**src/rtl/pcileech_cfgspace_arb_pkg.sv**
```systemverilog
// Shared types and constants for the shadow config-space BRAM request arbiter.
package pcileech_cfgspace_arb_pkg;

  // Source type driven on bram_tp for every issued request.
  localparam logic [1:0] SRC_IDLE = 2'b00;
  localparam logic [1:0] SRC_TLP  = 2'b01;
  localparam logic [1:0] SRC_USB  = 2'b10;
  localparam logic [1:0] SRC_INT  = 2'b11;

  // One queued or candidate BRAM request.
  typedef struct packed {
    logic        wr;
    logic [9:0]  addr;
    logic [3:0]  be;
    logic [31:0] data;
    logic [7:0]  tag;
    logic [15:0] reqid;
  } cfgarb_req_t;

  // Byte enables only survive on writes; reads always issue with be = 0.
  function automatic logic [3:0] cfgarb_be_gate(input logic wr, input logic [3:0] be);
    return wr ? be : 4'b0000;
  endfunction

endpackage

```
**src/rtl/pcileech_cfgspace_arbiter_if.sv**
```systemverilog
// Request and issue bus of the config-space arbiter. The requester side
// (TLP/USB/internal sources) uses master; the arbiter uses slave.
interface pcileech_cfgspace_arbiter_if;

  logic        cfgtlp_wren;

  logic        tlp_req_valid;
  logic        tlp_req_wr;
  logic [9:0]  tlp_req_addr;
  logic [3:0]  tlp_req_be;
  logic [31:0] tlp_req_data;
  logic [7:0]  tlp_req_tag;
  logic [15:0] tlp_req_reqid;

  logic        usb_req_valid;
  logic        usb_req_wr;
  logic        usb_req_addr_lo;
  logic [9:0]  usb_req_addr;
  logic [3:0]  usb_req_be;
  logic [31:0] usb_req_data;

  logic        int_req_valid;
  logic        int_req_ready;
  logic        int_req_wr;
  logic [9:0]  int_req_addr;
  logic [3:0]  int_req_be;
  logic [31:0] int_req_data;

  logic [9:0]  bram_addr;
  logic [3:0]  bram_wr_be;
  logic [31:0] bram_wr_data;
  logic [7:0]  bram_tag;
  logic [1:0]  bram_tp;
  logic [15:0] bram_reqid;
  logic        bram_tlpwr;

  logic        tlp_ovf;
  logic        usb_ovf;

  modport master (
    output cfgtlp_wren,
    output tlp_req_valid, tlp_req_wr, tlp_req_addr, tlp_req_be, tlp_req_data,
           tlp_req_tag, tlp_req_reqid,
    output usb_req_valid, usb_req_wr, usb_req_addr_lo, usb_req_addr, usb_req_be,
           usb_req_data,
    output int_req_valid, int_req_wr, int_req_addr, int_req_be, int_req_data,
    input  int_req_ready,
    input  bram_addr, bram_wr_be, bram_wr_data, bram_tag, bram_tp, bram_reqid,
           bram_tlpwr,
    input  tlp_ovf, usb_ovf
  );

  modport slave (
    input  cfgtlp_wren,
    input  tlp_req_valid, tlp_req_wr, tlp_req_addr, tlp_req_be, tlp_req_data,
           tlp_req_tag, tlp_req_reqid,
    input  usb_req_valid, usb_req_wr, usb_req_addr_lo, usb_req_addr, usb_req_be,
           usb_req_data,
    input  int_req_valid, int_req_wr, int_req_addr, int_req_be, int_req_data,
    output int_req_ready,
    output bram_addr, bram_wr_be, bram_wr_data, bram_tag, bram_tp, bram_reqid,
           bram_tlpwr,
    output tlp_ovf, usb_ovf
  );

endinterface

```
**src/rtl/pcileech_cfgspace_req_fifo.sv**
```systemverilog
// Small synchronous request FIFO. The head is visible the cycle after a push
// into an empty queue; a push into a full queue is accepted only when the
// same cycle pops.
module pcileech_cfgspace_req_fifo
  import pcileech_cfgspace_arb_pkg::*;
#(
  parameter int unsigned DEPTH = 2
) (
  input  logic        clk,
  input  logic        rst,
  input  logic        push,
  input  cfgarb_req_t push_data,
  input  logic        pop,
  output logic        full,
  output logic        empty,
  output cfgarb_req_t head
);

  localparam int unsigned PTR_W = (DEPTH > 1) ? $clog2(DEPTH) : 1;

  cfgarb_req_t      mem_q [DEPTH];
  cfgarb_req_t      mem_d [DEPTH];
  logic [PTR_W-1:0] wr_ptr_q, wr_ptr_d;
  logic [PTR_W-1:0] rd_ptr_q, rd_ptr_d;
  logic [PTR_W:0]   count_q, count_d;
  logic             accept;
  logic             do_pop;

  assign full  = (count_q == (PTR_W + 1)'(DEPTH));
  assign empty = (count_q == '0);
  assign head  = mem_q[rd_ptr_q];

  // Next pointer/count/storage state from accepted pushes and pops.
  always_comb begin
    accept   = push && (!full || pop);
    do_pop   = pop && !empty;
    wr_ptr_d = wr_ptr_q;
    rd_ptr_d = rd_ptr_q;
    count_d  = count_q;
    mem_d    = mem_q;
    if (accept) begin
      mem_d[wr_ptr_q] = push_data;
      wr_ptr_d        = wr_ptr_q + PTR_W'(1);
    end
    if (do_pop) begin
      rd_ptr_d = rd_ptr_q + PTR_W'(1);
    end
    unique case ({accept, do_pop})
      2'b10:   count_d = count_q + (PTR_W + 1)'(1);
      2'b01:   count_d = count_q - (PTR_W + 1)'(1);
      default: count_d = count_q;
    endcase
  end

  // Pointer and occupancy registers; reset empties the queue.
  always_ff @(posedge clk) begin
    if (rst) begin
      wr_ptr_q <= '0;
      rd_ptr_q <= '0;
      count_q  <= '0;
    end else begin
      wr_ptr_q <= wr_ptr_d;
      rd_ptr_q <= rd_ptr_d;
      count_q  <= count_d;
    end
  end

  // Entry storage; contents are don't-care while the queue is empty.
  always_ff @(posedge clk) begin
    mem_q <= mem_d;
  end

endmodule

```
**src/rtl/pcileech_cfgspace_arbiter.sv**
```systemverilog
// Arbiter/scheduler for the shadow config-space BRAM request port. Queues
// TLP and USB requests, accepts internal requests by valid/ready, grants one
// request per cycle and inserts a bubble on the BRAM read-modify-write hazard.
module pcileech_cfgspace_arbiter
  import pcileech_cfgspace_arb_pkg::*;
#(
  parameter int unsigned TLP_DEPTH  = 2,
  parameter int unsigned USB_DEPTH  = 4,
  parameter int unsigned STARVE_MAX = 15
) (
  input  logic                         clk_pcie,
  input  logic                         rst,
  pcileech_cfgspace_arbiter_if.slave   bus
);

  cfgarb_req_t tlp_in, usb_in, int_in;
  cfgarb_req_t tlp_head, usb_head, cand;
  logic        tlp_full, tlp_empty, tlp_pop;
  logic        usb_full, usb_empty, usb_pop;
  logic [1:0]  cand_src;
  logic        int_starved, hazard, grant, int_grant;

  logic [3:0]  int_age_q, int_age_d;
  logic [9:0]  bram_addr_q, bram_addr_d;
  logic [3:0]  bram_wr_be_q, bram_wr_be_d;
  logic [31:0] bram_wr_data_q, bram_wr_data_d;
  logic [7:0]  bram_tag_q, bram_tag_d;
  logic [1:0]  bram_tp_q, bram_tp_d;
  logic [15:0] bram_reqid_q, bram_reqid_d;
  logic        bram_tlpwr_q, bram_tlpwr_d;
  logic        tlp_ovf_q, tlp_ovf_d;
  logic        usb_ovf_q, usb_ovf_d;

  // USB requests carry the address low bit in the tag; internal requests
  // carry no tag or requester id.
  assign tlp_in = '{wr: bus.tlp_req_wr, addr: bus.tlp_req_addr, be: bus.tlp_req_be,
                    data: bus.tlp_req_data, tag: bus.tlp_req_tag,
                    reqid: bus.tlp_req_reqid};
  assign usb_in = '{wr: bus.usb_req_wr, addr: bus.usb_req_addr, be: bus.usb_req_be,
                    data: bus.usb_req_data, tag: {7'h00, bus.usb_req_addr_lo},
                    reqid: 16'h0000};
  assign int_in = '{wr: bus.int_req_wr, addr: bus.int_req_addr, be: bus.int_req_be,
                    data: bus.int_req_data, tag: 8'h00, reqid: 16'h0000};

  pcileech_cfgspace_req_fifo #(.DEPTH(TLP_DEPTH)) u_tlp_fifo (
    .clk       (clk_pcie),
    .rst       (rst),
    .push      (bus.tlp_req_valid),
    .push_data (tlp_in),
    .pop       (tlp_pop),
    .full      (tlp_full),
    .empty     (tlp_empty),
    .head      (tlp_head)
  );

  pcileech_cfgspace_req_fifo #(.DEPTH(USB_DEPTH)) u_usb_fifo (
    .clk       (clk_pcie),
    .rst       (rst),
    .push      (bus.usb_req_valid),
    .push_data (usb_in),
    .pop       (usb_pop),
    .full      (usb_full),
    .empty     (usb_empty),
    .head      (usb_head)
  );

  // Candidate selection, hazard compare and grant decode.
  always_comb begin
    int_starved = bus.int_req_valid && (32'(int_age_q) >= STARVE_MAX);
    cand_src    = SRC_IDLE;
    cand        = '0;
    if (!tlp_empty) begin
      cand_src = SRC_TLP;
      cand     = tlp_head;
    end else if (int_starved) begin
      cand_src = SRC_INT;
      cand     = int_in;
    end else if (!usb_empty) begin
      cand_src = SRC_USB;
      cand     = usb_head;
    end else if (bus.int_req_valid) begin
      cand_src = SRC_INT;
      cand     = int_in;
    end
    // The BRAM write path is read-modify-write, so any access (read or write)
    // to the address of an in-flight enabled write must wait one cycle.
    hazard    = (bram_wr_be_q != 4'b0000) && (cand.addr == bram_addr_q);
    grant     = (cand_src != SRC_IDLE) && !hazard && !rst;
    tlp_pop   = grant && (cand_src == SRC_TLP);
    usb_pop   = grant && (cand_src == SRC_USB);
    int_grant = grant && (cand_src == SRC_INT);
  end

  assign bus.int_req_ready = int_grant;

  // Internal-requester wait age, saturating at 15.
  always_comb begin
    int_age_d = int_age_q;
    if (!bus.int_req_valid || int_grant) begin
      int_age_d = '0;
    end else if (int_age_q != 4'hF) begin
      int_age_d = int_age_q + 4'd1;
    end
  end

  // Next output-register contents and sticky overflow flags.
  always_comb begin
    bram_addr_d    = '0;
    bram_wr_be_d   = '0;
    bram_wr_data_d = '0;
    bram_tag_d     = '0;
    bram_tp_d      = SRC_IDLE;
    bram_reqid_d   = '0;
    bram_tlpwr_d   = 1'b0;
    if (grant) begin
      bram_addr_d    = cand.addr;
      bram_wr_data_d = cand.data;
      bram_tag_d     = cand.tag;
      bram_reqid_d   = cand.reqid;
      bram_tp_d      = cand_src;
      if (cand_src == SRC_TLP) begin
        bram_wr_be_d = cfgarb_be_gate(cand.wr && bus.cfgtlp_wren, cand.be);
        bram_tlpwr_d = cand.wr;
      end else begin
        bram_wr_be_d = cfgarb_be_gate(cand.wr, cand.be);
      end
    end
    tlp_ovf_d = tlp_ovf_q || (bus.tlp_req_valid && tlp_full && !tlp_pop);
    usb_ovf_d = usb_ovf_q || (bus.usb_req_valid && usb_full && !usb_pop);
  end

  // Registered outputs, age counter and overflow flags.
  always_ff @(posedge clk_pcie) begin
    if (rst) begin
      int_age_q      <= '0;
      bram_addr_q    <= '0;
      bram_wr_be_q   <= '0;
      bram_wr_data_q <= '0;
      bram_tag_q     <= '0;
      bram_tp_q      <= SRC_IDLE;
      bram_reqid_q   <= '0;
      bram_tlpwr_q   <= 1'b0;
      tlp_ovf_q      <= 1'b0;
      usb_ovf_q      <= 1'b0;
    end else begin
      int_age_q      <= int_age_d;
      bram_addr_q    <= bram_addr_d;
      bram_wr_be_q   <= bram_wr_be_d;
      bram_wr_data_q <= bram_wr_data_d;
      bram_tag_q     <= bram_tag_d;
      bram_tp_q      <= bram_tp_d;
      bram_reqid_q   <= bram_reqid_d;
      bram_tlpwr_q   <= bram_tlpwr_d;
      tlp_ovf_q      <= tlp_ovf_d;
      usb_ovf_q      <= usb_ovf_d;
    end
  end

  assign bus.bram_addr    = bram_addr_q;
  assign bus.bram_wr_be   = bram_wr_be_q;
  assign bus.bram_wr_data = bram_wr_data_q;
  assign bus.bram_tag     = bram_tag_q;
  assign bus.bram_tp      = bram_tp_q;
  assign bus.bram_reqid   = bram_reqid_q;
  assign bus.bram_tlpwr   = bram_tlpwr_q;
  assign bus.tlp_ovf      = tlp_ovf_q;
  assign bus.usb_ovf      = usb_ovf_q;

endmodule

```
**src/flat_wrapper.sv**
```systemverilog
// flat-port wrapper written by rule: the top's interface ports become plain ports
module pcileech_cfgspace_arbiter_flat import pcileech_cfgspace_arb_pkg::*;
#(
  parameter int unsigned TLP_DEPTH  = 2,
  parameter int unsigned USB_DEPTH  = 4,
  parameter int unsigned STARVE_MAX = 15
)
  (clk_pcie, rst, bus_cfgtlp_wren, bus_tlp_req_valid, bus_tlp_req_wr, bus_tlp_req_addr, bus_tlp_req_be, bus_tlp_req_data, bus_tlp_req_tag, bus_tlp_req_reqid, bus_usb_req_valid, bus_usb_req_wr, bus_usb_req_addr_lo, bus_usb_req_addr, bus_usb_req_be, bus_usb_req_data, bus_int_req_valid, bus_int_req_wr, bus_int_req_addr, bus_int_req_be, bus_int_req_data, bus_int_req_ready, bus_bram_addr, bus_bram_wr_be, bus_bram_wr_data, bus_bram_tag, bus_bram_tp, bus_bram_reqid, bus_bram_tlpwr, bus_tlp_ovf, bus_usb_ovf);
  pcileech_cfgspace_arbiter_if bus_i ();
  input  logic clk_pcie;
  input  logic rst;
  input wire logic [$bits(bus_i.cfgtlp_wren)-1:0] bus_cfgtlp_wren;
  input wire logic [$bits(bus_i.tlp_req_valid)-1:0] bus_tlp_req_valid;
  input wire logic [$bits(bus_i.tlp_req_wr)-1:0] bus_tlp_req_wr;
  input wire logic [$bits(bus_i.tlp_req_addr)-1:0] bus_tlp_req_addr;
  input wire logic [$bits(bus_i.tlp_req_be)-1:0] bus_tlp_req_be;
  input wire logic [$bits(bus_i.tlp_req_data)-1:0] bus_tlp_req_data;
  input wire logic [$bits(bus_i.tlp_req_tag)-1:0] bus_tlp_req_tag;
  input wire logic [$bits(bus_i.tlp_req_reqid)-1:0] bus_tlp_req_reqid;
  input wire logic [$bits(bus_i.usb_req_valid)-1:0] bus_usb_req_valid;
  input wire logic [$bits(bus_i.usb_req_wr)-1:0] bus_usb_req_wr;
  input wire logic [$bits(bus_i.usb_req_addr_lo)-1:0] bus_usb_req_addr_lo;
  input wire logic [$bits(bus_i.usb_req_addr)-1:0] bus_usb_req_addr;
  input wire logic [$bits(bus_i.usb_req_be)-1:0] bus_usb_req_be;
  input wire logic [$bits(bus_i.usb_req_data)-1:0] bus_usb_req_data;
  input wire logic [$bits(bus_i.int_req_valid)-1:0] bus_int_req_valid;
  input wire logic [$bits(bus_i.int_req_wr)-1:0] bus_int_req_wr;
  input wire logic [$bits(bus_i.int_req_addr)-1:0] bus_int_req_addr;
  input wire logic [$bits(bus_i.int_req_be)-1:0] bus_int_req_be;
  input wire logic [$bits(bus_i.int_req_data)-1:0] bus_int_req_data;
  output wire logic [$bits(bus_i.int_req_ready)-1:0] bus_int_req_ready;
  output wire logic [$bits(bus_i.bram_addr)-1:0] bus_bram_addr;
  output wire logic [$bits(bus_i.bram_wr_be)-1:0] bus_bram_wr_be;
  output wire logic [$bits(bus_i.bram_wr_data)-1:0] bus_bram_wr_data;
  output wire logic [$bits(bus_i.bram_tag)-1:0] bus_bram_tag;
  output wire logic [$bits(bus_i.bram_tp)-1:0] bus_bram_tp;
  output wire logic [$bits(bus_i.bram_reqid)-1:0] bus_bram_reqid;
  output wire logic [$bits(bus_i.bram_tlpwr)-1:0] bus_bram_tlpwr;
  output wire logic [$bits(bus_i.tlp_ovf)-1:0] bus_tlp_ovf;
  output wire logic [$bits(bus_i.usb_ovf)-1:0] bus_usb_ovf;
  assign bus_i.cfgtlp_wren = bus_cfgtlp_wren;
  assign bus_i.tlp_req_valid = bus_tlp_req_valid;
  assign bus_i.tlp_req_wr = bus_tlp_req_wr;
  assign bus_i.tlp_req_addr = bus_tlp_req_addr;
  assign bus_i.tlp_req_be = bus_tlp_req_be;
  assign bus_i.tlp_req_data = bus_tlp_req_data;
  assign bus_i.tlp_req_tag = bus_tlp_req_tag;
  assign bus_i.tlp_req_reqid = bus_tlp_req_reqid;
  assign bus_i.usb_req_valid = bus_usb_req_valid;
  assign bus_i.usb_req_wr = bus_usb_req_wr;
  assign bus_i.usb_req_addr_lo = bus_usb_req_addr_lo;
  assign bus_i.usb_req_addr = bus_usb_req_addr;
  assign bus_i.usb_req_be = bus_usb_req_be;
  assign bus_i.usb_req_data = bus_usb_req_data;
  assign bus_i.int_req_valid = bus_int_req_valid;
  assign bus_i.int_req_wr = bus_int_req_wr;
  assign bus_i.int_req_addr = bus_int_req_addr;
  assign bus_i.int_req_be = bus_int_req_be;
  assign bus_i.int_req_data = bus_int_req_data;
  assign bus_int_req_ready = bus_i.int_req_ready;
  assign bus_bram_addr = bus_i.bram_addr;
  assign bus_bram_wr_be = bus_i.bram_wr_be;
  assign bus_bram_wr_data = bus_i.bram_wr_data;
  assign bus_bram_tag = bus_i.bram_tag;
  assign bus_bram_tp = bus_i.bram_tp;
  assign bus_bram_reqid = bus_i.bram_reqid;
  assign bus_bram_tlpwr = bus_i.bram_tlpwr;
  assign bus_tlp_ovf = bus_i.tlp_ovf;
  assign bus_usb_ovf = bus_i.usb_ovf;
  pcileech_cfgspace_arbiter #(.TLP_DEPTH(TLP_DEPTH), .USB_DEPTH(USB_DEPTH), .STARVE_MAX(STARVE_MAX)) u_core (.clk_pcie(clk_pcie), .rst(rst), .bus(bus_i));
endmodule
```
**config.mk**
```make
export PLATFORM = asap7
export DESIGN_NAME = pcileech_cfgspace_arbiter_flat
export DESIGN_NICKNAME = d
export VERILOG_FILES = /design/src/rtl/pcileech_cfgspace_arb_pkg.sv /design/src/rtl/pcileech_cfgspace_arbiter_if.sv /design/src/rtl/pcileech_cfgspace_req_fifo.sv /design/src/rtl/pcileech_cfgspace_arbiter.sv /design/src/flat_wrapper.sv
export SDC_FILE = /design/constraint.sdc
export NUM_CORES = 1
export LEC_CHECK = 0
export BUFFER_PORTS_ARGS = -buffer_cell BUFx2_ASAP7_75t_R
export CAP_MARGIN = 15
export CORE_ASPECT_RATIO = 0.6
export CORE_MARGIN = 1
export CORE_UTILIZATION = 25
export CORNER = BC
export DETAILED_ROUTE_END_ITERATION = 8
export HOLD_SLACK_MARGIN = 2.0
export SETUP_SLACK_MARGIN = 10.0
export SLEW_MARGIN = 40
export SYNTH_ARGS = -nofsm -noshare
export SYNTH_HDL_FRONTEND = slang
export SYNTH_SLANG_ARGS = --single-unit
```
**constraint.sdc**
```tcl
# times in ps, capacitances in fF
create_clock -name clk_pcie -period 473 [get_ports clk_pcie]
set_input_delay 70.95 -clock clk_pcie [delete_from_list [all_inputs] [get_ports clk_pcie]]
set_output_delay 70.95 -clock clk_pcie [all_outputs]
set_load 5 [all_outputs]
```
**asap7_excerpts/config.mk**
```make
# Some lines of asap7/config.mk
# The design's config.mk overrides what is set with ?=.
export DONT_USE_CELLS          = *x1p*_ASAP7* *xp*_ASAP7*
export DONT_USE_CELLS          += SDF* ICG*
export PLACE_DENSITY ?= 0.60
export MIN_ROUTING_LAYER       ?= M2
export MIN_CLK_ROUTING_LAYER   ?= M4
export MAX_ROUTING_LAYER       ?= M7
```
**asap7_excerpts/tech.lef**
```lef
# Some lines of asap7/lef/asap7_tech_1x_201209.lef
LAYER M1
  TYPE ROUTING ;
  DIRECTION VERTICAL ;
  PITCH 0.036 ;
  WIDTH 0.018 ;
END M1
LAYER M2
  TYPE ROUTING ;
  DIRECTION HORIZONTAL ;
  WIDTH 0.018 ;
  PITCH 0.045 0.036 ;
END M2
LAYER M3
  TYPE ROUTING ;
  DIRECTION VERTICAL ;
  PITCH 0.036 ;
  WIDTH 0.018 ;
END M3
LAYER M4
  TYPE ROUTING ;
  DIRECTION HORIZONTAL ;
  PITCH 0.048 ;
  WIDTH 0.024 ;
END M4
LAYER M5
  TYPE ROUTING ;
  DIRECTION VERTICAL ;
  PITCH 0.048 ;
  WIDTH 0.024 ;
END M5
LAYER M6
  TYPE ROUTING ;
  DIRECTION HORIZONTAL ;
  PITCH 0.064 ;
  WIDTH 0.032 ;
END M6
LAYER M7
  TYPE ROUTING ;
  DIRECTION VERTICAL ;
  PITCH 0.064 ;
  WIDTH 0.032 ;
  TYPE ROUTING ;
  DIRECTION VERTICAL ;
END M7
# Some lines of asap7/lef/asap7sc7p5t_28_R_1x_220121a.lef
SITE asap7sc7p5t
  CLASS CORE ;
  SIZE 0.054 BY 0.270 ;
END asap7sc7p5t
```
**asap7_excerpts/setRC.tcl**
```tcl
# Some lines of asap7/setRC.tcl
# Resistance in kohm and capacitance in fF, per um of wire. Final timing uses extracted values instead.
set_layer_rc -layer M2 -resistance 4.62311E-02 -capacitance 1.84542E-01
set_layer_rc -layer M3 -resistance 3.63251E-02 -capacitance 1.53955E-01
set_layer_rc -layer M4 -resistance 2.03083E-02 -capacitance 1.89434E-01
set_layer_rc -layer M5 -resistance 1.93005E-02 -capacitance 1.71593E-01
set_layer_rc -layer M6 -resistance 1.18619E-02 -capacitance 1.76146E-01
set_layer_rc -layer M7 -resistance 1.25311E-02 -capacitance 1.47030E-01
set_wire_rc -signal -resistance 3.23151E-02 -capacitance 1.73323E-01
set_wire_rc -clock -resistance 5.13971E-02 -capacitance 1.44549E-01
```
**asap7_excerpts/cells.lib**
```liberty
/* Parts of the Liberty data used for synthesis and timing (excerpt, values as in the source).
   Cells: for some kinds of gate, the type with the most instances after synthesis of the first run.
   It also covers part of the worst setup path after layout of the first run. Delay tables are given
   for some arcs of that path, cut to the rows and columns near its slews and loads. Units and
   nominal conditions, the same in each file, are given once. Other cells, attributes and tables are
   omitted. */
/* asap7/lib/NLDM/asap7sc7p5t_AO_RVT_FF_nldm_211120.lib.gz */
library (asap7sc7p5t_AO_RVT_FF_nldm_211120) {
  delay_model : table_lookup;
  capacitive_load_unit (1,ff);
  leakage_power_unit : "1pW";
  time_unit : "1ps";
  voltage_unit : "1V";
  nom_temperature : 0;
  nom_voltage : 0.77;
  operating_conditions (PVT_0P77V_0C) {
    process : 1;
    temperature : 0;
    voltage : 0.77;
  }
  lu_table_template (delay_template_7x7_x1) {
    variable_1 : input_net_transition;
    variable_2 : total_output_net_capacitance;
  }
  cell (AOI211x1_ASAP7_75t_R) {
    area : 0.17496;
    pin (Y) {
      direction : output;
      function : "(!A1 * !B * !C) + (!A2 * !B * !C)";
      timing () {
        related_pin : "A1";
        timing_sense : negative_unate;
        timing_type : combinational;
        cell_fall (delay_template_7x7_x1) {
          index_1 ("20, 40");
          index_2 ("2.88, 5.76, 11.52");
          values ( \
            "22.98, 34.6337, 57.7447", \
            "26.8467, 38.7082, 61.7836" \
          );
        }
      }
    }
    pin (A1) {
      direction : input;
      capacitance : 0.91577;
    }
    pin (A2) {
      direction : input;
      capacitance : 0.997;
    }
    pin (B) {
      direction : input;
      capacitance : 0.975073;
    }
    pin (C) {
      direction : input;
      capacitance : 1.05968;
    }
  }
}
/* asap7/lib/NLDM/asap7sc7p5t_INVBUF_RVT_FF_nldm_220122.lib.gz */
library (asap7sc7p5t_INVBUF_RVT_FF_nldm_211120) {
  lu_table_template (delay_template_7x7_x1) {
    variable_1 : input_net_transition;
    variable_2 : total_output_net_capacitance;
  }
  cell (BUFx2_ASAP7_75t_R) {
    area : 0.0729;
    pin (Y) {
      direction : output;
      function : "A";
      timing () {
        related_pin : "A";
        timing_sense : positive_unate;
        timing_type : combinational;
        cell_fall (delay_template_7x7_x1) {
          index_1 ("10, 20");
          index_2 ("2.88, 5.76");
          values ( \
            "17.2451, 21.0313", \
            "20.3794, 24.1683" \
          );
        }
      }
    }
    pin (A) {
      direction : input;
      capacitance : 0.577042;
    }
  }
  cell (INVx1_ASAP7_75t_R) {
    area : 0.04374;
    leakage_power () {
      value : 32.6162;
    }
    pin (Y) {
      direction : output;
      function : "!A";
    }
    pin (A) {
      direction : input;
      capacitance : 0.683716;
    }
  }
}
/* asap7/lib/NLDM/asap7sc7p5t_OA_RVT_FF_nldm_211120.lib.gz */
library (asap7sc7p5t_OA_RVT_FF_nldm_211120) {
  cell (OA211x2_ASAP7_75t_R) {
    area : 0.11664;
    leakage_power () {
      value : 109.87;
    }
    pin (Y) {
      direction : output;
      function : "(A1 * B * C) + (A2 * B * C)";
    }
    pin (A1) {
      direction : input;
      capacitance : 0.541166;
    }
    pin (A2) {
      direction : input;
      capacitance : 0.570419;
    }
    pin (B) {
      direction : input;
      capacitance : 0.437017;
    }
    pin (C) {
      direction : input;
      capacitance : 0.447261;
    }
  }
}
/* asap7/lib/NLDM/asap7sc7p5t_SIMPLE_RVT_FF_nldm_211120.lib.gz */
library (asap7sc7p5t_SIMPLE_RVT_FF_nldm_250407) {
  lu_table_template (delay_template_7x7) {
    variable_1 : input_net_transition;
    variable_2 : total_output_net_capacitance;
  }
  cell (AND2x2_ASAP7_75t_R) {
    area : 0.08748;
    pin (Y) {
      direction : output;
      function : "(A * B)";
      timing () {
        related_pin : "B";
        timing_sense : positive_unate;
        timing_type : combinational;
        cell_fall (delay_template_7x7) {
          index_1 ("10, 20");
          index_2 ("2.88, 5.76, 11.52");
          values ( \
            "17.8149, 21.6388, 28.6146", \
            "20.9977, 24.8384, 31.8057" \
          );
        }
      }
    }
    pin (A) {
      direction : input;
      capacitance : 0.565527;
    }
    pin (B) {
      direction : input;
      capacitance : 0.577011;
    }
  }
  cell (OR3x1_ASAP7_75t_R) {
    area : 0.08748;
    cell_leakage_power : 72.8067;
    leakage_power () {
      value : 72.8067;
    }
    pin (Y) {
      direction : output;
      function : "(A) + (B) + (C)";
    }
    pin (A) {
      direction : input;
      capacitance : 0.653695;
    }
    pin (B) {
      direction : input;
      capacitance : 0.613187;
    }
    pin (C) {
      direction : input;
      capacitance : 0.646268;
    }
  }
  cell (OR5x2_ASAP7_75t_R) {
    area : 0.13122;
    pin (Y) {
      direction : output;
      function : "(A) + (B) + (C) + (D) + (E)";
      timing () {
        related_pin : "E";
        timing_sense : positive_unate;
        timing_type : combinational;
        cell_fall (delay_template_7x7) {
          index_1 ("5, 10");
          index_2 ("1.44, 2.88, 5.76, 11.52");
          values ( \
            "38.7573, 42.3403, 48.0643, 57.3065", \
            "39.629, 43.2119, 48.9314, 58.1752" \
          );
        }
      }
    }
    pin (A) {
      direction : input;
      capacitance : 0.567263;
    }
    pin (B) {
      direction : input;
      capacitance : 0.522543;
    }
    pin (C) {
      direction : input;
      capacitance : 0.520554;
    }
    pin (D) {
      direction : input;
      capacitance : 0.52043;
    }
    pin (E) {
      direction : input;
      capacitance : 0.562403;
    }
  }
}
/* asap7/lib/NLDM/asap7sc7p5t_SEQ_RVT_FF_nldm_220123.lib */
library (asap7sc7p5t_SEQ_RVT_FF_nldm_220123) {
  lu_table_template (delay_template_7x7) {
    variable_1 : input_net_transition;
    variable_2 : total_output_net_capacitance;
  }
  cell (DFFHQNx1_ASAP7_75t_R) {
    area : 0.2916;
    leakage_power () {
      value : 150.698;
    }
    pin (QN) {
      direction : output;
      function : "IQN";
    }
    pin (CLK) {
      direction : input;
      capacitance : 0.52201;
    }
    pin (D) {
      direction : input;
      capacitance : 0.62135;
    }
    ff (IQN,IQNN) {
      clocked_on : "CLK";
      next_state : "!D";
    }
  }
  cell (DFFHQNx2_ASAP7_75t_R) {
    area : 0.30618;
    pin (QN) {
      direction : output;
      function : "IQN";
      timing () {
        related_pin : "CLK";
        timing_sense : non_unate;
        timing_type : rising_edge;
        cell_fall (delay_template_7x7) {
          index_1 ("10, 20");
          index_2 ("2.88, 5.76, 11.52, 23.04");
          values ( \
            "45.5373, 52.0612, 61.8517, 77.669", \
            "48.2708, 54.794, 64.5851, 80.403" \
          );
        }
      }
    }
    pin (CLK) {
      direction : input;
      capacitance : 0.521959;
    }
    pin (D) {
      direction : input;
      capacitance : 0.621553;
    }
    ff (IQN,IQNN) {
      clocked_on : "CLK";
      next_state : "!D";
    }
  }
}
```
# Word-level counts from Yosys, hierarchy flattened
# Cells that the tools add are included.
word_totals:
  input_bits: 172
  elab_cells: 151
  out_inout_bits: 76
  register_bits: 516
classes:
  n_bitwise: 6
  add_sub_neg: 9
  eq_ne: 11
  mux: 25
  n_reduce_logical: 41
  order_cmp: 7
op_table:
  columns: ["cell", "n"]
  rows:
  - ["$mux 71", 11]
  - ["$bwmux 284", 1]
  - ["$bmux 71 s2", 1]
  - ["$bwmux 142", 1]
  - ["$demux 71 s2", 1]
  - ["$demux 71 s1", 1]
  - ["$logic_and 1x1->1", 18]
  - ["$mux 4", 3]
  - ["$eq 10x10->1", 1]
  - ["$eq 2x2->1 const B", 5]
  - ["$logic_not 1->1", 9]
  - ["$mux 2", 4]
  - ["$add 2x1->2 const B", 3]
  - ["$eq 2x1->1 const B", 3]
  - ["$ge 3x3->1 const B", 2]
  - ["$not 2->3", 2]
  - ["$pmux 3 s2", 1]
  - ["$reduce_bool 2->1", 3]
  - ["$logic_or 1x1->1", 5]
  - ["$add 4x1->4 const B", 1]
  - ["$ge 2x2->1 const B", 2]
  - ["$ge 4x4->1 const B", 1]
  - ["$ne 4x4->1 const B", 1]
  - ["$not 1->2", 2]
  - ["other kinds (14)", 17]

# Logic depth before layout (Yosys ltp)
# Gate-level depths: netlist of the first run.
depth:
  depth_word: 17
  depth_mapped: 14
  mapped_depth_nobuf: 9

# Cells and area by module
# Synthesis of the first run repeated with hierarchy kept, for this count alone.
unflattened:
  hier_cells: 2736
  hier_area_um2: 344.278
modules_own_cells:
  columns: ["mod", "seq_area_each_um2", "n_inst", "area_each_um2", "cells_per_inst"]
  rows:
  - ["pcileech_cfgspace_req_fifo at u_core.u_usb_fifo", 84.856, 1, 197.953, 1620]
  - ["pcileech_cfgspace_req_fifo at u_core.u_tlp_fifo", 42.574, 1, 92.131, 721]
  - ["pcileech_cfgspace_arbiter", 23.036, 1, 54.194, 395]

# Worst setup path before layout of the first run
# Ideal clock, no wire load.
synth_path:
  path_kind: "reg-to-output"
  startpoint: "reg u_core.int_age_q[0]"
  endpoint: "out bus_int_req_ready"
  slack_ps: 100.8
  required_time_ps: 402.0
  stages_incl_launch_ff: 11
  n_path_buf: 2
  arrival_ps: 301.3
  path_cell_list: "DFFHQNx1 OR4x2 OA211x2 BUFx6f OA21x2 OR3x1 AO211x2 OR5x1 OA21x2 AND2x2 BUFx2"
synth_between:
  elab_chain_cells: 10
  elab_cells_between_ends: 14
  cone_classes: "order compare (1); eq/ne (2); mux (4); reduce/logical (7)"
synth_lines:
  columns: ["item", "line", "rtl"]
  rows:
  - ["from (decl)", "pcileech_cfgspace_arbiter.sv:23", "logic [3:0] int_age_q, int_age_d;"]
  - ["from (signal assigned)", "pcileech_cfgspace_arbiter.sv:146", "int_age_q <= int_age_d;"]
  - ["$ge 4x4->1 *", "pcileech_cfgspace_arbiter.sv:69", "int_starved = bus.int_req_valid && (32'(int_age_q) >= STARVE_MAX);"]
  - ["$logic_and 1x1->1 *", "pcileech_cfgspace_arbiter.sv:69", null]
  - ["$mux 71", "pcileech_cfgspace_arbiter.sv:75", "end else if (int_starved) begin"]
  - ["$mux 71", "pcileech_cfgspace_arbiter.sv:72", "if (!tlp_empty) begin"]
  - ["$eq 10x10->1", "pcileech_cfgspace_arbiter.sv:87", "hazard = (bram_wr_be_q != 4'b0000) && (cand.addr == bram_addr_q);"]
  - ["$logic_and 1x1->1", "pcileech_cfgspace_arbiter.sv:87", null]
  - ["$logic_not 1->1", "pcileech_cfgspace_arbiter.sv:88", "grant = (cand_src != SRC_IDLE) && !hazard && !rst;"]
  - ["$logic_and 1x1->1 (2 in series)", "pcileech_cfgspace_arbiter.sv:88", null]
  - ["$logic_and 1x1->1 *", "pcileech_cfgspace_arbiter.sv:91", "int_grant = grant && (cand_src == SRC_INT);"]
  - ["to (decl)", "flat_wrapper.sv:31", "output wire logic [$bits(bus_i.int_req_ready)-1:0] bus_int_req_ready;"]
# Every way passes the cells marked *; elsewhere a longest branch is shown, timed or not.

# Final worst setup path of the first run
layout_path:
  startpoint: "reg u_core.u_usb_fifo.count_q[2]"
  endpoint: "out bus_int_req_ready"
layout_between:
  elab_chain_cells: 10
  elab_cells_between_ends: 15
  cone_classes: "eq/ne (2); mux (6); reduce/logical (7)"
layout_lines:
  columns: ["item", "line", "rtl"]
  rows:
  - ["from (decl)", "pcileech_cfgspace_req_fifo.sv:25", "logic [PTR_W:0] count_q, count_d;"]
  - ["from (signal assigned)", "pcileech_cfgspace_req_fifo.sv:64", "count_q <= count_d;"]
  - ["$logic_not 3->1 *", "pcileech_cfgspace_req_fifo.sv:30", "assign empty = (count_q == '0);"]
  - ["$mux 71", "pcileech_cfgspace_arbiter.sv:78", "end else if (!usb_empty) begin"]
  - ["$mux 71", "pcileech_cfgspace_arbiter.sv:75", null]
  - ["$mux 71", "pcileech_cfgspace_arbiter.sv:72", null]
  - ["$eq 10x10->1", "pcileech_cfgspace_arbiter.sv:87", null]
  - ["$logic_and 1x1->1", "pcileech_cfgspace_arbiter.sv:87", null]
  - ["$logic_not 1->1", "pcileech_cfgspace_arbiter.sv:88", null]
  - ["$logic_and 1x1->1 (2 in series)", "pcileech_cfgspace_arbiter.sv:88", null]
  - ["$logic_and 1x1->1 *", "pcileech_cfgspace_arbiter.sv:91", null]
# Marks and branches as above.

# The excerpt's cells in the synthesized netlist of the first run
synth_cell_usage:
  columns: ["cell_type", "n", "area_um2"]
  rows:
  - ["DFFHQNx1", 424, 123.638]
  - ["INVx1", 423, 18.502]
  - ["OA211x2", 254, 29.627]
  - ["OR3x1", 202, 17.671]
  - ["BUFx2", 176, 12.830]
  - ["AND2x2", 37, 3.237]
  - ["AOI211x1", 8, 1.400]
  - ["other types (29)", 782, 80.277]
  - ["all cells", 2306, 287.182]

# Worst setup path after layout of the first run, arc by arc
# With extracted wires. A load is pins plus wire; the timer also models wire resistance, so a delay can differ from the table's value at that load.
layout_launch:
  path_kind: "reg-to-output"
  launch_clock_arrival_ps: 62.5
layout_arcs:
  columns: ["cell_type", "pins", "edges", "input_wire_delay_ps", "input_slew_ps", "output_load_fF", "cell_delay_ps"]
  rows:
  - ["DFFHQNx2", "CLK to QN", "rise to fall", 0.0, 14.1, 6.95, 54.9]
  - ["NAND3x2", "C to Y", "fall to rise", 0.9, 32.7, 7.62, 28.3]
  - ["AOI211x1", "A1 to Y", "rise to fall", 2.8, 38.5, 4.52, 33.1]
  - ["AO21x1", "A2 to Y", "fall to fall", 0.6, 52.6, 2.75, 28.6]
  - ["OR3x1", "C to Y", "fall to fall", 0.2, 18.1, 2.12, 26.5]
  - ["AO211x2", "A1 to Y", "fall to fall", 0.2, 15.9, 1.23, 18.4]
  - ["OR5x2", "E to Y", "fall to fall", 0.2, 7.4, 5.48, 47.0]
  - ["OA21x2", "A2 to Y", "fall to fall", 1.9, 27.1, 2.86, 25.2]
  - ["AND2x2", "B to Y", "fall to fall", 0.6, 12.5, 4.45, 19.8]
  - ["BUFx2", "A to Y", "fall to fall", 2.3, 18.1, 5.35, 22.6]
layout_path_end:
  arrival_ps: 377.4
  required_time_ps: 402.0
  slack_ps: 24.7

==> impl_metrics.csv, run 1 <==
group,metric,value,unit
worst_setup_path,required,402,ps
worst_setup_path,critPathCaptureType,"primary output",
worst_setup_path,cpPeakStageDelay,55,ps
logic_synthesis,synth_seq_cells,424,
global_routing,grt_overflow,0,
die,ioPinCount,248,
placed_design,place_congestion,0.548,
logic_synthesis,ys.flop_type,"DFFHQNx1",
route,wirelength,7810,um
min_path,hold_path_class,"input pin to register",
logic_synthesis,synth_warnings,1,
logic_synthesis,synth-xor-area-share,0.614,%
run,maxCapViolCount,0,
route,wl_per_cell,2.90,um
clock_tree,htree_levels,1,
logic_synthesis,syn_inst,2306,
sta,fmax,2.23,GHz
cells_and_area,finalNonFillerCells,2694,
route,wl_m3,3360,um
route,vias_per_cell,7.70,
logic_synthesis,synth_top_cell_area_share,43.1,%
global_routing,track_usage,6.92,%
die,die_h,28.3,um
sta,final.min_clock_period,448,ps
clock_tree,cts_tree,"done",
worst_setup_path,cp_cell_sequence,"NAND3x2 -> AOI211x1 -> AO21x1 -> OR3x1 -> AO211x2 -> OR5x2 -> OA21x2 -> AND2x2 -> BUFx2",
clock_tree,cts_buffers,22,
worst_setup_path,criticalPathCategory,"register to primary output",
sta,setup_viol,0,
status,status,"finished clean",
logic_synthesis,synth_comb_area_leader,"compound AO/OA/AOI/OAI gates",
cells_and_area,area_growth,10.2,%
sta,period_share,94.8,%
worst_setup_path,arrival,377,ps
die,start_util,25.4,%
sta,finalMaxSlewViolations,0,
logic_synthesis,synth_nets,2478,
clock_tree,cts_root_buf,"BUFx16f",
route,firstDrtPassIters,4,
placed_design,dp_cells,2647,
clock_tree,clock_latency,70,ps
logic_synthesis,async_reset_ff_share,0,%
logic_synthesis,synthAdderAreaFrac,0,%
route,ant_nets,0,
global_routing,grt_pass1_wl,11000,um
cells_and_area,diodes,0,
global_routing,grt_pass1_vias,17900,
sta,tightest_slew,173,ps
power_and_ir_drop,p_leak,194,nW
power_and_ir_drop,power_density,18600,mW/mm^2
logic_synthesis,synth-compound-area-share,30.4,%
clock_tree,clk_pin_slew,14,ps
die,die_w,45.8,um
sta,finalSetupTns,0,ps
logic_synthesis,synthSimpleGateAreaFrac,14.2,%
die,die_area,0.00129,mm^2
route,wl_m4,679,um
worst_setup_path,critPathSlowestCell,"DFFHQNx2",
clock_tree,cts_max_path_buffers,3,
worst_setup_path,worst_setup_path_start_kind,"register",
cells_and_area,drive_above_1_share,42.4,%
route,drtIter0Drc,532,
logic_synthesis,yosysUniqueCellTypes,36,
clock_tree,ctsHoldBuffers,0,
sta,hold_viol_final,0,
logic_synthesis,post-synth-top-area-cell,"DFFHQNx1",
route,drc,0,
logic_synthesis,synthTopCellsByArea,"DFFHQNx1 43%, OA211x2 10%, OA21x2 7.7%, INVx1 6.4%, OR3x1 6.2%",
placed_design,portBuffers,247,
global_routing,grt_max_degree,72,
cells_and_area,fill_cells,5021,
sta,skew,9.10,ps
power_and_ir_drop,vdd_drop_max,6.13,mV
route,num_vias,20700,
sta,rsz0062_at_grt,"false",
die,fp-row-count,96,
placed_design,place_hpwl,5390,um
logic_synthesis,seq_area_frac_synth,43.1,%
worst_setup_path,crit_fanout,8,
logic_synthesis,synth_area,287,um^2
cells_and_area,finalCoreUtilization,27.9,%
logic_synthesis,syn_avg_cell_area,0.125,um^2
die,core_area,0.00113,mm^2
clock_tree,numClockSinks,424,
route,drt-m2-wl,3190,um
sta,relSlewSlack,45.8,%
cells_and_area,nNetsFinal,2610,
cell usage after synthesis (2+ instances only):
library cell,number
DFFHQNx1,424
INVx1,423
OA211x2,254
OA21x2,217
OR3x1,202
BUFx2,176
AO21x2,140
NAND2x1,122
AO21x1,115
NOR2x1,67
AND2x2,37
AO221x1,19
BUFx6f,16
AO222x2,15
XNOR2x2,10
OAI21x1,9
AND3x1,8
AOI211x1,8
AOI21x1,5
OAI22x1,5
AND4x1,4
AOI22x1,4
NOR3x1,4
OR2x2,4
AO211x2,2
AO31x2,2
AO32x1,2
BUFx3,2
NAND3x1,2
OR4x1,2
metal layers:
layer | global-route usage (%) | vias to the layer above
M1 | - | 7979
M3 | 12.5 | 1162
M4 | 1.92 | 251
M6 | 0 | 0
M2 | 16.6 | 11400
M7 | 0 | -
M5 | 3.08 | 2
final timing paths:
check / from / endpoint / slack (ps) / cells after the start
min: bus_int_req_data[12] / u_core.bus.bram_wr_data[12]$_SDFF_PP0_ / 18 / 2
min reg2reg: u_core.bus.tlp_ovf$_SDFF_PP0_ / u_core.bus.tlp_ovf$_SDFF_PP0_ / 37 / 1
max: u_core.u_usb_fifo.count_q[2]$_SDFFE_PP0P_ / bus_int_req_ready / 25 / 9
max reg2reg: u_core.u_usb_fifo.count_q[2]$_SDFFE_PP0P_ / u_core.u_usb_fifo.mem_q[177]$_DFFE_PP_ / 50 / 12
registers in the layout, summed over array words and instances, names as in the netlist:
register,cells
u_core.bus.bram_addr,10
u_core.bus.bram_reqid,16
u_core.bus.bram_tag,8
u_core.bus.bram_tlpwr,1
u_core.bus.bram_tp,2
u_core.bus.bram_wr_be,4
u_core.bus.bram_wr_data,32
u_core.bus.tlp_ovf,1
u_core.bus.usb_ovf,1
u_core.int_age_q,4
u_core.u_tlp_fifo.count_q,2
u_core.u_tlp_fifo.mem_q,142
u_core.u_tlp_fifo.rd_ptr_q,1
u_core.u_tlp_fifo.wr_ptr_q,1
u_core.u_usb_fifo.count_q,3
u_core.u_usb_fifo.mem_q,192
u_core.u_usb_fifo.rd_ptr_q,2
u_core.u_usb_fifo.wr_ptr_q,2
worst max-delay path, delay by kind of cell (launching register included):
family	cells	cell delay, ps
buffers and inverters	1	23
flip-flops	1	55
AND/OR/NAND/NOR	4	122
AO/OA/AOI/OAI	4	105
layout make-up:
class	instances	area (um^2)	area share, %
sequential	424	124	39.1
inverter	423	18.5	5.85
timing repair buffer	301	23.9	7.55
multi-input combinational	1266	130	41.1
clock buffer	36	12.5	3.96
tap	241	7.03	2.22
clock inverter	3	0.583	0.184
where the power goes:
| part | leakage [nW] | internal (mW) | switching (mW) |
|---|---|---|---|
| sequential | 65.7 | 2.19 | 0.245 |
| combinational | 116 | 1.08 | 1.07 |
| clock | 13.1 | 0.792 | 0.507 |
| total | 194 | 4.06 | 1.82 |
metrics by stage:
step                power, mW  instance area (um^2)  hold WS (ps)  worst slack [ps]
floorplan                4.29                   287          35.3               101
global placement         4.61                   302          36.6              39.6
detailed placement       4.61                   302          37.5              36.8
CTS                      5.89                   316          11.1              15.9
global route             6.05                   316          14.9              12.5
finish                   5.88                   316          17.8              24.7
repair_timing:
| action | 4_1_cts | 5_1_grt |
|---|---|---|
| setup endpoints to repair | 1 | 1 |
| setup buffers | 5 | 0 |
| gates resized for setup | 2 | 6 |
| hold endpoints to repair | 0 | 0 |
| gates cloned | 0 | 1 |
| pin swaps | 1 | 1 |
layout by cell type, fill, tap and decap left out, drive strengths merged, types with 37 or more instances in the layout:
| cell type | n |
|---|---|
| AND2 | 37 |
| AO21 | 255 |
| BUF | 337 |
| DFFHQN | 424 |
| INV | 425 |
| NAND2 | 122 |
| NOR2 | 67 |
| OA21 | 217 |
| OA211 | 255 |
| OR3 | 202 |
kinds of logic (layout without fill, tap and decap cells):
logic type                count (synthesis)  count (layout)
AOI/OAI and AO/OA                       798             799
buffers and inverters                   617             763
and+or+nand+nor                         456             456
DFF                                     424             424
xor gates and xnor gates                 11              11
Note: power is estimated with default switching activity, not from simulation.
==> run 2: changes to the inputs <==
- clock period: 473 -> 365 ps (I/O delays scaled with it)
==> impl_metrics.csv, run 2 (synthesis gave the netlist of run 1 again) <==
group,metric,value,unit
status,status,"complete, but fails checks",
status,violations,"negative setup slack",
power_and_ir_drop,p_clk_share,20.0,%
sta,final.min_clock_period,395,ps
min_path,hold_path_depth,2,
clock_tree,cts_root_buf,"BUFx16f",
worst_setup_path,critPathCaptureType,"primary output",
route,drc,0,
sta,finalSetupTns,-1986,ps
power_and_ir_drop,pwr-share-comb,41.5,%
placed_design,place_area,309,um^2
worst_setup_path,arrival,341,ps
worst_setup_path,rrSetupSlack,-14,ps
sta,fmax,2.53,GHz
route,drtIter0Drc,544,
clock_tree,cts_max_path_buffers,3,
clock_tree,cts_buffers,22,
run,maxCapViolCount,0,
power_and_ir_drop,power_density,23400,mW/mm^2
min_path,hold_path_class,"input pin to register",
sta,relSlewSlack,45.7,%
cells_and_area,nNetsFinal,2818,
placed_design,place_hpwl,5580,um
route,num_vias,22500,
global_routing,grt_max_degree,67,
power_and_ir_drop,power_switching,2.50,mW
route,ant_nets,0,
die,die_w,45.8,um
sta,setup_viol,292,
worst_setup_path,crit_fanout,8,
sta,rsz0062_at_grt,"true",
route,firstDrtPassIters,4,
sta,period_share,108,%
die,start_util,25.4,%
worst_setup_path,required,310,ps
cells_and_area,stdcell_area,349,um^2
clock_tree,cts_tree,"done",
cells_and_area,largest_reg_flops,192,
clock_tree,clock_latency,67,ps
cells_and_area,largest-register,"u_core.u_usb_fifo.mem_q",
die,ioPinCount,248,
sta,finalMaxSlewViolations,0,
global_routing,grt_overflow,0,
sta,hold_viol_final,0,
cells_and_area,area_growth,21.5,%
sta,fin_ws,-30.3,ps
power_and_ir_drop,intPower,5.65,mW
worst_setup_path,r2r_start,"u_core.u_usb_fifo.rd_ptr_q[1]$_SDFFE_PP0P_",
cells_and_area,final_cell_mix,"421 x INVx1, 421 x DFFHQNx1, 265 x BUFx2",
clock_tree,numClockSinks,424,
die,die_h,28.3,um
worst_setup_path,rr_worst_depth,17,
worst_setup_path,cpPeakStageDelay,62,ps
die,core_area,0.00113,mm^2
sta,tightest_slew,174,ps
worst_setup_path,r2r-end,"u_core.u_tlp_fifo.mem_q[77]$_DFFE_PP_",
sta,skew,10.0,ps
die,fp-row-count,96,
placed_design,place_congestion,0.547,
power_and_ir_drop,vdd_drop_max,7.30,mV
placed_design,portBuffers,247,
clock_tree,clk_pin_slew,16,ps
route,vias_per_cell,7.77,
global_routing,grt_pass1_wl,11300,um
power_and_ir_drop,p_leak,232,nW
sta,fin_hold_ws,6.96,ps
global_routing,track_usage,7.09,%
global_routing,grt_pass1_vias,18400,
min_path,hp-start,"bus_int_req_data[21]",
route,wl_per_cell,2.99,um
cells_and_area,diodes,0,
power_and_ir_drop,pwr-share-seq,38.6,%
min_path,hold_path_end,"u_core.bus.bram_wr_data[21]$_SDFF_PP0_",
worst_setup_path,worst_setup_path_start_kind,"register",
die,die_area,0.00129,mm^2
power_and_ir_drop,switching_share,30.7,%
worst_setup_path,critPathSlowestCell,"DFFHQNx3",
cells_and_area,drive_above_1_share,46.8,%
worst_setup_path,criticalPathCategory,"register to primary output",
clock_tree,htree_levels,1,
route,wirelength,8670,um
worst_setup_path,cp_cell_sequence,"BUFx6f -> NAND2x1 -> OA211x2 -> OA21x2 -> BUFx3 -> NOR3x1 -> OR3x1 -> OR5x1 -> OA21x2 -> AND2x4 -> BUFx6f",
run 2: stage by stage:
| step | total power [mW] | util [%] | worst slack [ps] | std cells |
|---|---|---|---|---|
| floorplan | 5.56 | - | 8.03 | 2306 |
| global placement | 6.07 | 27.3 | 5.49 | 2707 |
| detailed placement | 6.08 | 27.3 | 2.84 | 2707 |
| CTS | 7.74 | 28.8 | -30.4 | 2788 |
| global route | 8.38 | 30.8 | -41.1 | 2900 |
| finish | 8.16 | 30.8 | -30.3 | 2900 |
run 2: worst max path at each step:
stage	startpoint	to	slack [ps]	cells past startpoint
global route	u_core.u_usb_fifo.rd_ptr_q[1]$_SDFFE_PP0P_	bus_int_req_ready	-41	11
CTS	u_core.int_age_q[1]$_SDFFE_PP0N_	bus_int_req_ready	-30	10
detailed placement	u_core.u_tlp_fifo.count_q[1]$_SDFFE_PP0P_	u_core.u_tlp_fifo.mem_q[60]$_DFFE_PP_	3	11
global placement	bus_int_req_valid	u_core.u_tlp_fifo.wr_ptr_q$_SDFFE_PP0P_	5	12
finish	u_core.u_usb_fifo.rd_ptr_q[1]$_SDFFE_PP0P_	bus_int_req_ready	-30	11
floorplan	u_core.int_age_q[0]$_SDFFE_PP0N_	u_core.u_tlp_fifo.mem_q[16]$_DFFE_PP_	8	12
run 2: timing repair:
action	4_1_cts	5_1_grt
pin swaps	15	135
hold buffers	17	1
gates cloned	4	58
resized for setup	23	230
endpoints found under the hold margin	17	1
endpoints found under the setup margin	150	343
setup buffers	24	55
run 2: power by group through the flow:
stage	combinational (mW)	clock (mW)	sequential (mW)
floorplan	2.39	0	3.17
detailed placement	2.87	0	3.21
CTS	2.95	1.64	3.15
finish	3.38	1.63	3.15
global route	3.52	1.69	3.18
global placement	2.86	0	3.21
run 2: metal layers:
metal | wire length, um | global-route usage (%) | vias to the layer above
M1 | - | - | 8393
M2 | 3580 | 17.6 | 12400
M3 | 3710 | 12.8 | 1462
M4 | 821 | 1.52 | 243
M5 | 554 | 2.85 | 4
M6 | 0 | 0 | 0
M7 | 0 | 0 | -
run 2: worst max-delay path: cells and delay by family, from the launching register on:
kind	cells	cell delay [ps]
AND/OR/NAND/NOR	5	96
buffers and inverters	3	52
AO/OA/AOI/OAI	3	60
flip-flops	1	62
run 2: cell type report:
| cell class | count | area, um^2 |
|---|---|---|
| clock buffers | 33 | 11.9 |
| clock inverters | 4 | 0.365 |
| fillers | 4953 | 783 |
| inverters | 423 | 18.5 |
| multi-input cells | 1266 | 130 |
| flip-flops and latches | 424 | 124 |
| well taps | 241 | 7.03 |
| repair buffers | 509 | 57.0 |
==> run 3: changes to the inputs <==
- clock period: 365 -> 440 ps (I/O delays scaled with it)
==> impl_metrics.csv, run 3 (synthesis gave the netlist of run 1 again) <==
group,metric,value,unit
status,status,"finished clean",
clock_tree,clk_pin_slew,22,ps
min_path,hold_path_class,"input pin to register",
sta,setup_viol,0,
global_routing,grt_pass1_vias,18300,
worst_setup_path,critPathCaptureType,"primary output",
cells_and_area,largest_reg_flops,192,
power_and_ir_drop,p_leak,200,nW
placed_design,place_congestion,0.538,
clock_tree,numClockSinks,424,
sta,finalSetupTns,0,ps
clock_tree,cts_root_buf,"BUFx16f",
route,wl_m3,3450,um
route,drt-m2-wl,3270,um
worst_setup_path,r2r-end,"u_core.u_usb_fifo.mem_q[131]$_DFFE_PP_",
global_routing,grt_max_degree,69,
die,start_util,25.4,%
clock_tree,cts_max_path_buffers,3,
cells_and_area,nNetsFinal,2640,
route,num_vias,20700,
power_and_ir_drop,power_density,19800,mW/mm^2
route,wirelength,7860,um
min_path,hold_path_end,"u_core.bus.bram_wr_data[10]$_SDFF_PP0_",
global_routing,track_usage,7.01,%
clock_tree,cts_tree,"done",
run,maxCapViolCount,0,
route,wl_m4,570,um
sta,relSlewSlack,42.6,%
clock_tree,clock_latency,67,ps
cells_and_area,final_cell_mix,"421 x INVx1, 417 x DFFHQNx1, 255 x OA211x2",
power_and_ir_drop,power,6.34,mW
clock_tree,cts_buffers,23,
cells_and_area,diodes,0,
global_routing,grt_overflow,0,
worst_setup_path,criticalPathCategory,"register to primary output",
sta,rsz0062_at_grt,"true",
worst_setup_path,rr_worst_depth,11,
route,vias_per_cell,7.60,
sta,hold_viol_final,0,
sta,fin_ws,18.1,ps
sta,period_share,95.9,%
worst_setup_path,required,374,ps
sta,skew,9.91,ps
die,core_area,0.00113,mm^2
cells_and_area,drive_above_1_share,43.2,%
die,die_w,45.8,um
sta,fmax,2.37,GHz
sta,tightest_slew,184,ps
route,drtIter0Drc,517,
worst_setup_path,arrival,356,ps
placed_design,place_ws,23.5,ps
die,die_h,28.3,um
route,ant_nets,0,
die,die_area,0.00129,mm^2
min_path,hold_path_depth,2,
global_routing,grt_pass1_wl,11200,um
min_path,hp-start,"bus_int_req_data[10]",
power_and_ir_drop,vdd_drop_max,5.41,mV
route,drc,0,
clock_tree,htree_levels,1,
worst_setup_path,crit_fanout,24,
cells_and_area,area_growth,11.6,%
placed_design,place_hpwl,5330,um
cells_and_area,largest-register,"u_core.u_usb_fifo.mem_q",
sta,final.min_clock_period,422,ps
route,firstDrtPassIters,4,
worst_setup_path,r2r_start,"u_core.u_usb_fifo.rd_ptr_q[1]$_SDFFE_PP0P_",
worst_setup_path,rrSetupSlack,40,ps
worst_setup_path,worst_setup_path_start_kind,"register",
cells_and_area,final_common_cell,"INVx1",
die,ioPinCount,248,
route,wl_per_cell,2.88,um
die,fp-row-count,96,
placed_design,portBuffers,247,
sta,finalMaxSlewViolations,0,
-- run 3: cell types whose count changed in the layout (fill, tap and decap cells not counted), sizes merged --
cell and delta:
CKINVDC +3, INV -2, BUF -176
-- run 3: repair_timing --
item	4_1_cts	5_1_grt
setup endpoints to repair	1	1
hold buffers	0	0
pin swaps	7	7
resized for setup	13	11
setup buffers	22	4
gates cloned	1	3
-- run 3: worst max-delay path, cell delays in order (launching register included) --
cell      delay [ps]
DFFHQNx3          67
BUFx12f           24
OA211x2           26
OA21x2            19
OR3x1             23
AO211x2           18
OR5x2             46
OA21x2            24
AND2x4            16
BUFx6f            16
-- run 3: final cells by class --
type,instances,area (um^2)
repair buffers,330,27.5
well taps,241,7.03
flip-flops and latches,424,124
clock buffers,36,12.1
fillers,5037,812
multi-input cells,1266,130
inverters,423,18.5
clock inverters,5,1.24
-- run 3: worst max path at each step --
stage,startpoint,end,cells past startpoint
after global routing,u_core.u_usb_fifo.rd_ptr_q[1]$_SDFFE_PP0P_,bus_int_req_ready,9
after floorplan,u_core.int_age_q[0]$_SDFFE_PP0N_,bus_int_req_ready,10
after detailed placement,bus_int_req_valid,u_core.u_tlp_fifo.mem_q[3]$_DFFE_PP_,13
after CTS,u_core.int_age_q[3]$_SDFFE_PP0N_,bus_int_req_ready,9
final,u_core.u_usb_fifo.rd_ptr_q[1]$_SDFFE_PP0P_,bus_int_req_ready,9
after global placement,bus_int_req_valid,u_core.u_usb_fifo.mem_q[136]$_DFFE_PP_,11
-- run 3: per-stage QoR --
step | instance area, um^2 | instances | utilization (%) | hold WS, ps
global route | 320 | 2725 | 28.3 | 10.1
detailed placement | 303 | 2654 | 26.8 | 37.4
CTS | 319 | 2718 | 28.2 | 8.45
finish | 320 | 2725 | 28.3 | 12.5
global placement | 302 | 2652 | 26.7 | 36.6
floorplan | 287 | 2306 | - | 35.3
-- run 3: per-layer routing --
metal  global-route usage (%)  part of all wire, %  up-vias
M7                          0                    0        -
M6                          0                    0        0
M5                       2.93                  7.2        0
M4                       1.54                  7.3      252
M3                       13.1                   44     1085
M2                       16.9                   42    11300
M1                          -                    -     8040
-- run 3: power by group --
group | switching (mW) | total (mW) | internal [mW]
clock | 0.556 | 1.38 | 0.822
sequential | 0.256 | 2.61 | 2.35
combinational | 1.16 | 2.35 | 1.19
total | 1.97 | 6.34 | 4.36
